`config.mk`:
```
export PLATFORM = ihp-sg13g2
export DESIGN_NAME = collision_scanner
export DESIGN_NICKNAME = d
export VERILOG_FILES = /design/src/rtl/collision_pkg.sv /design/src/rtl/collision_side_check.sv /design/src/rtl/collision_scanner.sv
export SDC_FILE = /design/constraint.sdc
export NUM_CORES = 1
export LEC_CHECK = 0
export BUFFER_PORTS_ARGS = -buffer_cell sg13g2_buf_4
export CORE_MARGIN = 22
export CORE_UTILIZATION = 55
export DETAILED_ROUTE_END_ITERATION = 12
export PLACE_DENSITY_LB_ADDON = 0.2
export SLEW_MARGIN = 30
export SYNTH_ARGS = -nofsm -noshare
export SYNTH_HDL_FRONTEND = slang
export SYNTH_SLANG_ARGS = --single-unit
```
`constraint.sdc`:
```
create_clock -name clk -period 6.25 [get_ports clk]
set_input_delay 0.3125 -clock clk [delete_from_list [all_inputs] [get_ports clk]]
set_output_delay 0.3125 -clock clk [all_outputs]
set_load 0.005 [all_outputs]
```
`src/rtl/collision_pkg.sv`:
```
// Shared definitions for the collision scanner: side-flag bit positions and FSM states.
package collision_pkg;

  localparam int SIDE_DOWN  = 0;
  localparam int SIDE_UP    = 1;
  localparam int SIDE_RIGHT = 2;
  localparam int SIDE_LEFT  = 3;

  typedef enum logic [1:0] {
    ST_IDLE  = 2'd0,
    ST_SCAN  = 2'd1,
    ST_DRAIN = 2'd2
  } scan_state_t;

endpackage

```
`src/rtl/collision_side_check.sv`:
```
// Combinational side-contact test between one sprite and one tile.
// Returns {left, right, up, down}; all flags are zero when the tile is disabled.
module collision_side_check
  import collision_pkg::*;
#(
  parameter int X_W    = 10,
  parameter int Y_W    = 9,
  parameter int PW     = 23,
  parameter int PH     = 45,
  parameter int TW     = 25,
  parameter int TH     = 24,
  parameter int MARGIN = 2
) (
  input  logic [X_W-1:0] i_xp,
  input  logic [Y_W-1:0] i_yp,
  input  logic [X_W-1:0] i_xt,
  input  logic [Y_W-1:0] i_yt,
  input  logic           i_en,
  output logic [3:0]     o_flags
);

  localparam int XE = X_W + 1;
  localparam int YE = Y_W + 1;

  // One extra bit on every sum so edge-of-screen coordinates never wrap
  logic [X_W:0] w_xp, w_xt, w_xp_pw, w_xp_m, w_xt_m, w_xt_tw;
  logic [Y_W:0] w_yp, w_yt, w_yp_ph, w_yp_m, w_yt_m, w_yt_th;
  logic         w_hx, w_vy;

  assign w_xp    = {1'b0, i_xp};
  assign w_xt    = {1'b0, i_xt};
  assign w_yp    = {1'b0, i_yp};
  assign w_yt    = {1'b0, i_yt};

  assign w_xp_pw = w_xp + XE'(PW);
  assign w_xp_m  = w_xp + XE'(MARGIN);
  assign w_xt_m  = w_xt + XE'(MARGIN);
  assign w_xt_tw = w_xt + XE'(TW);

  assign w_yp_ph = w_yp + YE'(PH);
  assign w_yp_m  = w_yp + YE'(MARGIN);
  assign w_yt_m  = w_yt + YE'(MARGIN);
  assign w_yt_th = w_yt + YE'(TH);

  assign w_hx = (w_xp_pw > w_xt_m) && (w_xp_m < w_xt_tw);
  assign w_vy = (w_yp_ph > w_yt_m) && (w_yp_m < w_yt_th);

  always_comb begin
    o_flags = 4'b0000;
    if (i_en) begin
      o_flags[SIDE_DOWN]  = w_hx && (w_yp_ph == w_yt);
      o_flags[SIDE_UP]    = w_hx && (w_yp == w_yt_th);
      o_flags[SIDE_RIGHT] = w_vy && (w_xp_pw == w_xt);
      o_flags[SIDE_LEFT]  = w_vy && (w_xp == w_xt_tw);
    end
  end

endmodule

```
`src/rtl/collision_scanner.sv`:
```
// Scans N_TILES terrain tiles once per start pulse and reports ORed side-contact flags
// for the player sprite plus the number of tiles that touched it.
module collision_scanner
  import collision_pkg::*;
#(
  parameter int X_W     = 10,
  parameter int Y_W     = 9,
  parameter int PW      = 23,
  parameter int PH      = 45,
  parameter int TW      = 25,
  parameter int TH      = 24,
  parameter int MARGIN  = 2,
  parameter int N_TILES = 64,
  parameter int ADDR_W  = (N_TILES > 1) ? $clog2(N_TILES) : 1
) (
  input  logic              clk,
  input  logic              rst_n,
  input  logic              start,
  input  logic [X_W-1:0]    x_player,
  input  logic [Y_W-1:0]    y_player,
  output logic [ADDR_W-1:0] tile_addr,
  input  logic [X_W-1:0]    tile_x,
  input  logic [Y_W-1:0]    tile_y,
  input  logic              tile_en,
  output logic              busy,
  output logic              done,
  output logic [3:0]        is_collision,
  output logic [ADDR_W:0]   hit_count
);

  localparam logic [ADDR_W-1:0] LAST_ADDR = ADDR_W'(N_TILES - 1);

  scan_state_t       r_state, w_next;
  logic [X_W-1:0]    r_xp;
  logic [Y_W-1:0]    r_yp;
  logic [ADDR_W-1:0] r_addr;
  logic              r_vld;
  logic [3:0]        r_acc;
  logic [ADDR_W:0]   r_cnt;
  logic [3:0]        r_coll;
  logic [ADDR_W:0]   r_hits;
  logic              r_done;

  logic              w_accept;
  logic              w_busy;
  logic [3:0]        w_flags;
  logic [3:0]        w_acc_nxt;
  logic [ADDR_W:0]   w_cnt_nxt;

  // Tile data lags its address by one cycle, so r_vld gates the checker
  collision_side_check #(
    .X_W(X_W), .Y_W(Y_W), .PW(PW), .PH(PH), .TW(TW), .TH(TH), .MARGIN(MARGIN)
  ) u_side_check (
    .i_xp   (r_xp),
    .i_yp   (r_yp),
    .i_xt   (tile_x),
    .i_yt   (tile_y),
    .i_en   (tile_en && r_vld),
    .o_flags(w_flags)
  );

  assign w_acc_nxt = r_acc | w_flags;
  assign w_cnt_nxt = r_cnt + {{ADDR_W{1'b0}}, |w_flags};

  // A start landing in the done cycle is dropped: the scan has not yet fully retired
  assign w_accept  = (r_state == ST_IDLE) && start && !r_done;

  always_ff @(posedge clk or negedge rst_n) begin
    if (!rst_n) r_state <= ST_IDLE;
    else        r_state <= w_next;
  end

  always_comb begin
    w_next = r_state;
    case (r_state)
      ST_IDLE:  if (w_accept) w_next = ST_SCAN;
      ST_SCAN:  if (r_addr == LAST_ADDR) w_next = ST_DRAIN;
      ST_DRAIN: w_next = ST_IDLE;
      default:  w_next = ST_IDLE;
    endcase
  end

  always_comb begin
    w_busy = (r_state != ST_IDLE);
  end

  always_ff @(posedge clk or negedge rst_n) begin
    if (!rst_n) begin
      r_xp   <= '0;
      r_yp   <= '0;
      r_addr <= '0;
      r_vld  <= 1'b0;
      r_acc  <= '0;
      r_cnt  <= '0;
      r_coll <= '0;
      r_hits <= '0;
      r_done <= 1'b0;
    end else begin
      r_done <= (r_state == ST_DRAIN);
      case (r_state)
        ST_IDLE: begin
          if (w_accept) begin
            r_xp   <= x_player;
            r_yp   <= y_player;
            r_addr <= '0;
            r_vld  <= 1'b0;
            r_acc  <= '0;
            r_cnt  <= '0;
          end
        end
        ST_SCAN: begin
          if (r_addr != LAST_ADDR) r_addr <= r_addr + 1'b1;
          r_vld <= 1'b1;
          r_acc <= w_acc_nxt;
          r_cnt <= w_cnt_nxt;
        end
        ST_DRAIN: begin
          r_coll <= w_acc_nxt;
          r_hits <= w_cnt_nxt;
          r_addr <= '0;
          r_vld  <= 1'b0;
        end
        default: begin
          r_addr <= '0;
          r_vld  <= 1'b0;
        end
      endcase
    end
  end

  assign tile_addr    = r_addr;
  assign busy         = w_busy;
  assign done         = r_done;
  assign is_collision = r_coll;
  assign hit_count    = r_hits;

endmodule

```
---- Word level (Yosys, flattened, before mapping) ----
Index checks and enable logic that the tools add are counted.
storage, ports and cells
  bits of input ports ..................... 42
  register bits after elaboration ......... 51
  logic and storage cells ................. 67
cells by class
  equal/unequal tests ..................... 11
  $lt $le $gt $ge ......................... 4
  multiplexer cells ....................... 13
  reduce and logical (&&, ||, !) cells .... 18
  bitwise logic cells ..................... 1
  add/sub/neg operators ................... 10
operators with widths
  operator               number
  $add 10x2->11 const B  2
  $add 10x5->11 const B  2
  $add 9x2->10 const B   2
  $pmux 7 s2             1
  $mux 6                 2
  $pmux 6 s2             1
  $eq 10x11->1           1
  $eq 11x10->1           1
  $gt 11x11->1           1
  $lt 11x11->1           1
  $add 9x5->10 const B   1
  $add 9x6->10 const B   1
  $eq 10x9->1            1
  $eq 9x10->1            1
  $gt 10x10->1           1
  $lt 10x10->1           1
  $logic_and 1x1->1      9
  $mux 4                 2
  $pmux 4 s2             1
  $reduce_and 2->1       4
  $add 7x1->7            1
  $mux 7                 1
  $add 6x1->6 const B    1
  $eq 6x6->1 const B     1
  13 further kinds       17

---- Depth between registers and ports, before layout ----
Gate-level depths: netlist (run 1).
  depth after elaboration ................. 8
  gate-level depth with buffers ........... 14
  mapped depth without buffers ............ 12

---- Cells and area by module ----
A second synthesis (run 1) with hierarchy kept.
second synthesis, totals
  cells, all modules ...................... 811
  area total of the unflattened synthesis .. 10,317.5 um^2
modules (own cells, without submodules)
  module                times used  cells each  area each (um^2)  sequential area each (um^2)
  collision_side_check  1           617         6,287.8           0.0
  collision_scanner     1           194         4,029.7           2,498.4

---- Worst setup path after synthesis (run 1) ----
OpenSTA, ideal clock, no wires.
  kind .................................... flip-flop to flip-flop
  start point ............................. reg r_yp[1]
  end point ............................... reg r_hits[6] (netlist: hit_count[6])
  slack ................................... 4.061 ns
  arrival time ............................ 2.060 ns
  path buffers ............................ 2
  stages on the path, launching flop included .. 15
  clock period less this slack ............ 2.189 ns
  cells stage by stage .................... dfrbpq_1 > buf_8 > nand3_1 > buf_2 > nor2_1 > mux2_1 > and3_1 > nor4_1 > nor3_1 > a221oi_1 > o21ai_1 > a21oi_2 > nand4_1 > xnor2_1 > o21ai_1
on the way
  cells in the longest elaborated chain, start to end .. 7
  elaborated cells between the ends (all ways) .. 14
ends and longest elaborated chain
  item                                                 RTL line                                                text
  from (decl)                                          collision_scanner.sv:35                                 logic [Y_W-1:0] r_yp;
  from (signal assigned)                               collision_scanner.sv:104                                r_yp <= y_player;
  $add 9x6->10 / $add 9x2->10 (equally long branches)  collision_side_check.sv:40, collision_side_check.sv:41
  $gt 10x10->1 / $lt 10x10->1 (equally long branches)  collision_side_check.sv:46                              assign w_vy = (w_yp_ph > w_yt_m) && (w_yp_m < w_yt_th);
  $logic_and 1x1->1                                    collision_side_check.sv:46
  $logic_and 1x1->1 (on tied branches)                 collision_side_check.sv:53, collision_side_check.sv:54
  $mux 4 *                                             collision_side_check.sv:50                              if (i_en) begin
  $reduce_or 4->1 *                                    collision_scanner.sv:63                                 assign w_cnt_nxt = r_cnt + {{ADDR_W{1'b0}}, |w_flags};
  $add 7x1->7 *                                        collision_scanner.sv:63
  to (signal assigned)                                 collision_scanner.sv:119                                r_hits <= w_cnt_nxt;
  to (decl)                                            collision_scanner.sv:41                                 logic [ADDR_W:0] r_hits;
Every way passes the cells marked *; elsewhere a longest branch is shown, timed or not.
A chain may end at the register's enable or synchronous reset.

---- Final worst setup path (run 1) ----
Ends and elaborated chain as after synthesis.

==> reports/results.tsv, run 1 <==
metric	value	unit
outcome	finished clean	
io_buffer_count	60	
seqPwrFrac	42.3	%
die_width	179	um
grt_pass1_wl	35300	um
share_comb_of_total_power	48.3	%
starting_density_of_the_core	56.2	%
wl_per_cell	24.8	um
critPathTopFamily	compound AO/OA/AOI/OAI gates	
number_of_instances_resized_during_post_cts_repair	0	
worstSetupPathType	reg -> reg	
number_of_fill_cells_in_the_layout	1000	
cp.buffers_inverters	2	
std_cell_rows	35	
antenna_violations_before_repair	0	
cp_data_required_time	6.36	ns
min_period	2.84	ns
die_outline_height	179	um
detail_route.vias_per_cell	6.93	
drt-initial-drc-count	495	
post_synth_inst_count	820	
routabilityCongestion	0.505	
clock_tree_from_tritoncts	built	
finalCoreUtilization	60.3	%
critPathSlowestCell	a221oi_1	
yosysWarnings	1	
worst_ir_drop_vdd	2.40	mV
cts_buffers	9	
synth_area_leader_cell	dfrbpq_1	
finalClockSkew	0.00462	ns
setup_viol	0	
final.setup.tns	0	ns
track_usage	9.26	%
worst_path_most_repeated_cell	o21ai_1	
synth_xor_xnor_area_share	7.97	%
floorplan.core_area	0.0178	mm2
synthToLayoutAreaGrowth	7.33	%
min_path_type	in -> reg	
clockRootBuffer	buf_4	
drv_fanout	0	
post_route_cells_drive_above_1_share	9.04	%
yosys_register_bits	51	
yosysSeqAreaShare	24.9	%
synth.top_cell.area_share	24.9	%
drv.max_cap_violation_count	0	
synth_simple_gate_area_share	31.9	%
yosys.cell_types.count	36	
cp-start-kind	flop	
clk-insertion-delay-late	0.23	ns
postCtsSetupRepairBufs	0	
num_antenna_cells	0	
power_report.internal_total	0.851	mW
power_switching_share	37.7	%
final_nets	913	
drc	0	
synth_top_cells_by_area	dfrbpq_1 (25%), o21ai_1 (9.1%), nand2_1 (6.0%), xnor2_1 (5.9%), a21oi_1 (5.7%)	
h-tree-depth	3	
tap_cells	0	
multiInputGateArea	0.00656	mm2
hpwlAfterDp	17800	um
synth_comb_area_leader	simple AND/OR/NAND/NOR gates	
cts_hold_repair.buffers	0	
rsz0062_at_grt	false	
routed-via-count	6053	
die_area	0.0320	mm2
tightestPinTransition	0.348	ns
via_count_of_the_first_global_routing_pass	5758	
clock_sink_count	51	
syn_nets	862	
crit_arrival	2.95	ns
grt_max_degree	9	
final_cycle_utilization_of_the_critical_path	45.4	%
global_route.overflow_total	0	
clock.fmax	352	MHz
cp_slowest_stage_delay	0.31	ns
finalWirelength	21700	um
syn_area	0.0100	mm2
drt-pass1-iter-count	5	
max_buffers_root_to_sink	2	
clock_power_share	9.4	%
mostFrequentLayoutCell	o21ai_1	
total_leakage_power	493	nW
p_per_area	127	mW/mm2
floorplan.io_pins	61	
p_sw	0.515	mW
worstPathCellList	buf_1, a21oi_2, a21oi_2, o21ai_1, o21ai_1, a221oi_1, o21ai_1, a221oi_1, o21ai_1, a21oi_2, buf_1, nand4_1, xnor2_1, o21ai_1	
synth_compound_gate_area_share	23.0	%
postSynth.topFlopCell	dfrbpq_1	
muxShareOfSynthArea	2.72	%
drv_slew	0	
route.antenna.remaining_nets	0	
end_kind	flop	
most-common-layout-cells	o21ai_1 (100), nand2_1 (83), buf_4 (69), buf_1 (68), a21oi_1 (63)	
synth.avg_cell_area	12.2	um2
clkSlewWorstSetupHoldPaths	0.05	ns
worst_slew_margin_rel	86.1	%
timing.final.hold_violations	0	
final-seq-area	0.00250	mm2
crit_path_max_fanout	8	
[through the flow]
stage / cells / cell area, um2 / total power, mW / hold slack (ns) / setup slack [ns]
3_3_place_gp: 860 / 10600 / 1.21 / 0.272 / 3.50
3_5_place_dp: 860 / 10600 / 1.23 / 0.279 / 3.37
6_report: 874 / 10800 / 1.37 / 0.239 / 3.41
2_1_floorplan: 820 / 10000 / 1.10 / 0.262 / 4.06
4_1_cts: 874 / 10800 / 1.36 / 0.227 / 3.46
5_1_grt: 874 / 10800 / 1.46 / 0.222 / 3.11
[worst reg2reg max path: stages (launching register included)]
cell and delay, ns:
dfrbpq_1 0.18, buf_1 0.15, a21oi_2 0.20, a21oi_2 0.18, o21ai_1 0.23, o21ai_1 0.20
a221oi_1 0.24, o21ai_1 0.12, a221oi_1 0.31, o21ai_1 0.19, a21oi_2 0.12, buf_1 0.17
nand4_1 0.21, xnor2_1 0.14, o21ai_1 0.08
[area by class of cell]
class / count / share of cell area, %
clock buffer: 9 / 1.21
clock inverter: 5 / 0.253
inverter: 31 / 1.59
multi-input combinational: 650 / 61.0
sequential: 51 / 23.2
timing repair buffer: 128 / 12.7
[power groups by stage]
| stage | logic, mW | registers, mW | clock network (mW) |
|---|---|---|---|
| finish | 0.659 | 0.578 | 0.129 |
| global route | 0.726 | 0.586 | 0.145 |
| CTS | 0.650 | 0.577 | 0.133 |
| detailed placement | 0.647 | 0.583 | 0 |
| global placement | 0.632 | 0.581 | 0 |
| floorplan | 0.555 | 0.543 | 0 |
[sequential cells by signal (all words and copies together), names as in the netlist]
register and cells:
hit_count 7, tile_addr 6, r_yp 9, r_vld 1, r_state 2, r_cnt 7
done 1, r_xp 10, r_acc 4, is_collision 4
[final timing paths]
kind                                      to  cells after the start  slack [ns]    startpoint
worst max-delay path            hit_count[6]                     14        3.41       r_yp[1]
worst min-delay path                 r_yp[2]                      3        0.24   y_player[2]
worst max register to register  hit_count[6]                     14        3.41       r_yp[1]
worst min register to register  hit_count[5]                      2        0.29  hit_count[5]
max in group asynchronous            r_xp[1]                      6        4.94         rst_n
min in group asynchronous           r_cnt[4]                      1        0.27         rst_n
[cell usage after synthesis (17+ instances only)]
master	n
buf_2	17
a221oi_1	23
and2_1	21
inv_1	30
nand3_1	40
xnor2_1	41
buf_1	64
nand4_1	19
o21ai_1	100
a21oi_1	63
nor2b_1	24
nor3_1	29
dfrbpq_1	51
a21o_1	17
nand2_1	83
nor2_1	56
a22oi_1	21
[layer usage]
metal / GRT usage, % / routed length (um)
Metal4: 0.202 / 1510
Metal3: 13.2 / 8870
Metal2: 25.1 / 11300
Metal5: 0 / 17
[logic make-up after synthesis]
logic type / after synthesis
AND/OR/NAND/NOR: 353
AO/OA/AOI/OAI: 227
multiplexers: 15
flip-flops: 51
buffers and inverters: 119
XOR/XNOR: 55
Power figures use the tool's default switching activity.
==> run 2, diff against run 1 <==
Clock period 6.25 ns to 2.46 ns, I/O delays scaled along.
==> run 2 against run 1 <==
  * Combinational power grew to 2.7 times the previous value
  * Via count is 2.9% higher
  * Routed wire length is 4.2% higher
  * Maximum frequency is 23% higher
  * First-iteration DRC count is 1.6% lower
  * Sequential power is 150% higher
  * Final cell count is 4.2% higher
  * Clock power grew to 2.6 times the previous value
  * Critical path depth is 1 lower
  * Clock skew is 0.0049 ns higher
  * Setup slack worse by 3.3 ns
  * Power grew to 2.6 times the previous value
  * Critical endpoint is now r_cnt[3]
==> reports/results.tsv, run 2 (same netlist as run 1, synthesis figures left out) <==
metric	value	unit
outcome	finished clean	
h-tree-depth	3	
finalWirelength	22600	um
p_sw	1.36	mW
largest_register	r_xp	
worst_ir_drop_vdd	3.66	mV
power_switching_share	37.9	%
track_usage	9.47	%
tightestPinTransition	0.374	ns
crit_path_max_fanout	5	
overall_power_of_the_completed_layout	3.58	mW
min_period	2.31	ns
drv_fanout	0	
drt-initial-drc-count	487	
cts_buffers	9	
cp-start-kind	flop	
cp_data_required_time	2.56	ns
floorplan.core_area	0.0178	mm2
hpwlAfterDp	18300	um
clk-insertion-delay-late	0.24	ns
dpl_worst_slack	0.102	ns
reg2reg_from	r_xp[4]	
final_cycle_utilization_of_the_critical_path	93.8	%
hold_path.startpoint	y_player[3]	
clockRootBuffer	buf_4	
num_antenna_cells	0	
grt_max_degree	9	
io_buffer_count	60	
die_width	179	um
dp.cells	884	
grt_pass1_wl	36100	um
final_cell_area	0.0111	mm2
tap_cells	0	
critical_r2r_capture	r_cnt[3]	
most-common-layout-cells	o21ai_1 (100), buf_1 (94), nand2_1 (83), buf_4 (69), a21oi_1 (63)	
mostFrequentLayoutCell	o21ai_1	
die_outline_height	179	um
via_count_of_the_first_global_routing_pass	5861	
startpoint	r_xp[4]	
clkSlewWorstSetupHoldPaths	0.05	ns
drv.max_cap_violation_count	0	
post_route_cells_drive_above_1_share	10.9	%
wl_per_cell	24.8	um
end_kind	flop	
die_area	0.0320	mm2
final_nets	950	
clock_power_share	9.3	%
reg.largest.list	r_xp x10, r_yp x9	
antenna_violations_before_repair	0	
worst_hold_path.endpoint	r_yp[3]	
min_path_type	in -> reg	
routed-via-count	6230	
std_cell_rows	35	
largest_reg_flops	10	
worst_slew_margin_rel	85.1	%
clock_sink_count	51	
routabilityCongestion	0.523	
clock_tree_from_tritoncts	built	
power_report.internal_total	2.22	mW
setup.reg_to_reg.worst_slack	0.15	ns
route.antenna.remaining_nets	0	
total_leakage_power	467	nW
synthToLayoutAreaGrowth	10.8	%
timing.hold.worst_path_depth	3	
global_route.overflow_total	0	
crit_arrival	2.41	ns
share_comb_of_total_power	50.4	%
cts_hold_repair.buffers	0	
finalClockSkew	0.00952	ns
p_per_area	322	mW/mm2
holdWs	0.0486	ns
postPlaceCellArea	0.0108	mm2
detail_route.vias_per_cell	6.84	
drv_slew	0	
seqPwrFrac	40.3	%
worstSetupPathType	reg -> reg	
r2r_cells	13	
starting_density_of_the_core	56.2	%
final-instance-count-excl-fill	911	
timing.final.hold_violations	0	
setup_viol	0	
max_buffers_root_to_sink	2	
postLayoutSetupSlackWorst	0.153	ns
drc	0	
clock.fmax	433	MHz
drt-pass1-iter-count	5	
floorplan.io_pins	61	
## run 2: cell count changes in the layout (fill, tap and decap cells not counted), moves of 2 or more
cell,delta
buf_1,+26
buf_2,+10
dfrbpq_1,-2
dfrbpq_2,+2
nor3_1,-3
nor3_2,+3
## run 2: per-stage QoR
step	setup TNS (ns)	util (%)
CTS	0	61.3
global placement	0	60.4
global route	-0.0370	62.2
detailed placement	0	60.4
finish	0	62.2
floorplan	0	-
## run 2: final cells by class
cell class	instances	area, um2
multi-input combinational	650	6610
fill	1018	6740
clock inverter	5	27.2
inverter	31	171
clock buffer	9	131
timing repair buffer	165	1670
sequential	51	2500
## run 2: how the worst max path moves through the flow
stage / end / cells past startpoint
2_1_floorplan: hit_count[6] / 14
3_3_place_gp: r_cnt[2] / 15
3_5_place_dp: r_cnt[3] / 15
4_1_cts: r_cnt[3] / 15
5_1_grt: r_cnt[3] / 14
6_report: r_cnt[3] / 13
## run 2: power groups by stage
stage / registers (mW) / logic, mW / clock network [mW]
5_1_grt: 1.46 / 1.98 / 0.371
3_5_place_dp: 1.45 / 1.72 / 0
2_1_floorplan: 1.38 / 1.41 / 0
3_3_place_gp: 1.44 / 1.67 / 0
6_report: 1.44 / 1.80 / 0.332
4_1_cts: 1.44 / 1.73 / 0.340
## run 2: routing by layer
metal	wire length [um]	GRT usage, %	up-vias
Metal5	9	0	-
Metal4	1630	0.649	4
Metal3	9140	13.6	306
Metal2	11800	25.0	2834
Metal1	-	-	3086
## run 2: critical path, cell delays in order, from the launching register on
cell and delay [ns]:
dfrbpq_1 0.25, nand4_1 0.28, nor2_2 0.16, xnor2_1 0.20, nor2b_1 0.07, a221oi_1 0.15, o21ai_1 0.08, a221oi_1 0.20
nand3b_1 0.19, a21oi_2 0.17, buf_8 0.12, nand3_1 0.09, xor2_1 0.13, o21ai_1 0.11
## run 2: what timing repair did
item	CTS	global route
setup endpoints to repair	0	11
setup buffers	0	13
gates resized for setup	0	15
endpoints found under the hold margin	0	0
==> run 3, diff against run 2 <==
Settings changed: ABC_CLOCK_PERIOD_IN_PS from default to 2460, CTS_CLUSTER_SIZE from default to 7, REMOVE_ABC_BUFFERS from default to 1.
==> run 3 against run 2 <==
  * Final area shrank 0.51%
  * First-iteration DRC count down 11%
  * Maximum frequency is 0.82% lower
  * Flip-flop and latch count did not move
  * Sequential power about the same
  * Worst hold slack better by 0.00085 ns
  * Setup slack worse by 0.019 ns
  * Via count down 0.71%
==> reports/results.tsv, run 3 (same netlist as run 1, synthesis figures left out) <==
metric	value	unit
drv_fanout	0	
metal4_wirelength	1620	um
via_count_of_the_first_global_routing_pass	5916	
most-common-layout-cells	o21ai_1 (100), buf_1 (83), nand2_1 (82), buf_4 (69), a21oi_1 (63)	
antenna_violations_before_repair	0	
clock.fmax	430	MHz
end_kind	flop	
setup_viol	0	
largest_reg_flops	10	
dr_wl_metal3	8990	um
final_nets	943	
routabilityCongestion	0.511	
track_usage	9.43	%
global_route.overflow_total	0	
worstSetupPathType	reg -> reg	
std_cell_rows	35	
cp_data_required_time	2.58	ns
floorplan.io_pins	61	
timing.final.hold_violations	0	
clk-insertion-delay-late	0.23	ns
critPathSlowestCell	dfrbpq_2	
drt-pass1-iter-count	4	
clock_sink_count	51	
grt_max_degree	9	
mostFrequentLayoutCell	o21ai_1	
io_buffer_count	60	
drv.max_cap_violation_count	0	
p_per_area	322	mW/mm2
die_outline_height	179	um
drt-initial-drc-count	435	
crit_path_max_fanout	8	
wl_per_cell	24.4	um
h-tree-depth	3	
setup.reg_to_reg.worst_slack	0.13	ns
hpwlAfterDp	18000	um
min_period	2.33	ns
final_cycle_utilization_of_the_critical_path	94.6	%
maxUsedRoutingLayer	Metal5	
outcome	finished clean	
tightestPinTransition	0.393	ns
grt_pass1_wl	36100	um
dpl_worst_slack	0.0390	ns
postLayoutSetupSlackWorst	0.134	ns
worstPathCellList	buf_2, a21o_2, o21ai_1, a221oi_1, a22oi_1, and4_1, o21ai_1, a221oi_1, buf_2, o21ai_1, a21oi_2, buf_2, nand2_1, a21o_1, a21o_1	
crit_arrival	2.44	ns
finalClockSkew	0.00656	ns
drv_slew	0	
worst_slew_margin_rel	84.3	%
max_buffers_root_to_sink	2	
largest_register	r_xp	
die_area	0.0320	mm2
routed-via-count	6186	
die_width	179	um
overall_power_of_the_completed_layout	3.55	mW
reg.largest.list	r_xp x10, r_yp x9	
drc	0	
min_path_type	in -> reg	
floorplan.core_area	0.0178	mm2
cts_buffers	9	
dp.cells	879	
cp_slowest_stage_delay	0.23	ns
tap_cells	0	
clkSlewWorstSetupHoldPaths	0.05	ns
wirelength_metal2	11500	um
number_of_fill_cells_in_the_layout	1003	
num_antenna_cells	0	
worst_ir_drop_vdd	7.94	mV
clockRootBuffer	buf_4	
synthToLayoutAreaGrowth	10.2	%
total_leakage_power	473	nW
route.antenna.remaining_nets	0	
finalWirelength	22100	um
final-instance-count-excl-fill	904	
cp-start-kind	flop	
starting_density_of_the_core	56.2	%
detail_route.vias_per_cell	6.84	
clock_tree_from_tritoncts	built	
post_route_cells_drive_above_1_share	11.3	%
[run 3: power breakdown]
| group | internal (mW) | switching, mW |
|---|---|---|
| combinational | 0.758 | 0.993 |
| clock | 0.141 | 0.188 |
| sequential | 1.32 | 0.149 |
[run 3: layout make-up]
class / count / area [um2] / share of cell area, %
Clock inverter: 5 / 27.2 / 0.246
Clock buffer: 9 / 131 / 1.18
Multi-Input combinational cell: 650 / 6590 / 59.7
Timing Repair Buffer: 158 / 1620 / 14.7
Inverter: 31 / 171 / 1.54
Sequential cell: 51 / 2500 / 22.7
[run 3: stage by stage]
stage | hold slack [ns] | instance area (um2) | utilization, % | setup TNS (ns)
3_3_place_gp | 0.274 | 10700 | 60.2 | 0
3_5_place_dp | 0.278 | 10700 | 60.2 | 0
4_1_cts | 0.0342 | 10900 | 61.1 | 0
5_1_grt | 0.0238 | 11000 | 61.9 | -0.189
6_report | 0.0494 | 11000 | 61.9 | 0
2_1_floorplan | 0.219 | 9230 | - | 0
[run 3: path summary, 6_finish.rpt]
check                       startpoint           end  cells past startpoint
setup / recovery               r_yp[2]      r_cnt[2]                     15
hold / removal             y_player[2]       r_yp[2]                      3
setup reg to reg               r_yp[2]      r_cnt[2]                     15
hold reg to reg               r_acc[1]      r_acc[1]                      2
max in group asynchronous        rst_n      r_cnt[0]                      4
min in group asynchronous        rst_n  hit_count[2]                      1
[run 3: timing repair]
action | CTS | global route
hold buffers | 0 | 0
endpoints found under the setup margin | 0 | 11
resized for setup | 0 | 15
setup buffers | 0 | 11
[run 3: critical path, delay by kind of cell (launching register included)]
family | cells | cell delay, ns
buffers and inverters | 3 | 0.38
AO/OA/AOI/OAI | 10 | 1.31
flip-flops | 1 | 0.23
AND/OR/NAND/NOR | 2 | 0.29
[run 3: routing by layer]
metal | global-route usage [%] | vias up
Metal1 | - | 3081
Metal2 | 24.9 | 2801
Metal3 | 13.4 | 302
Metal4 | 0.894 | 2
Metal5 | 0 | -
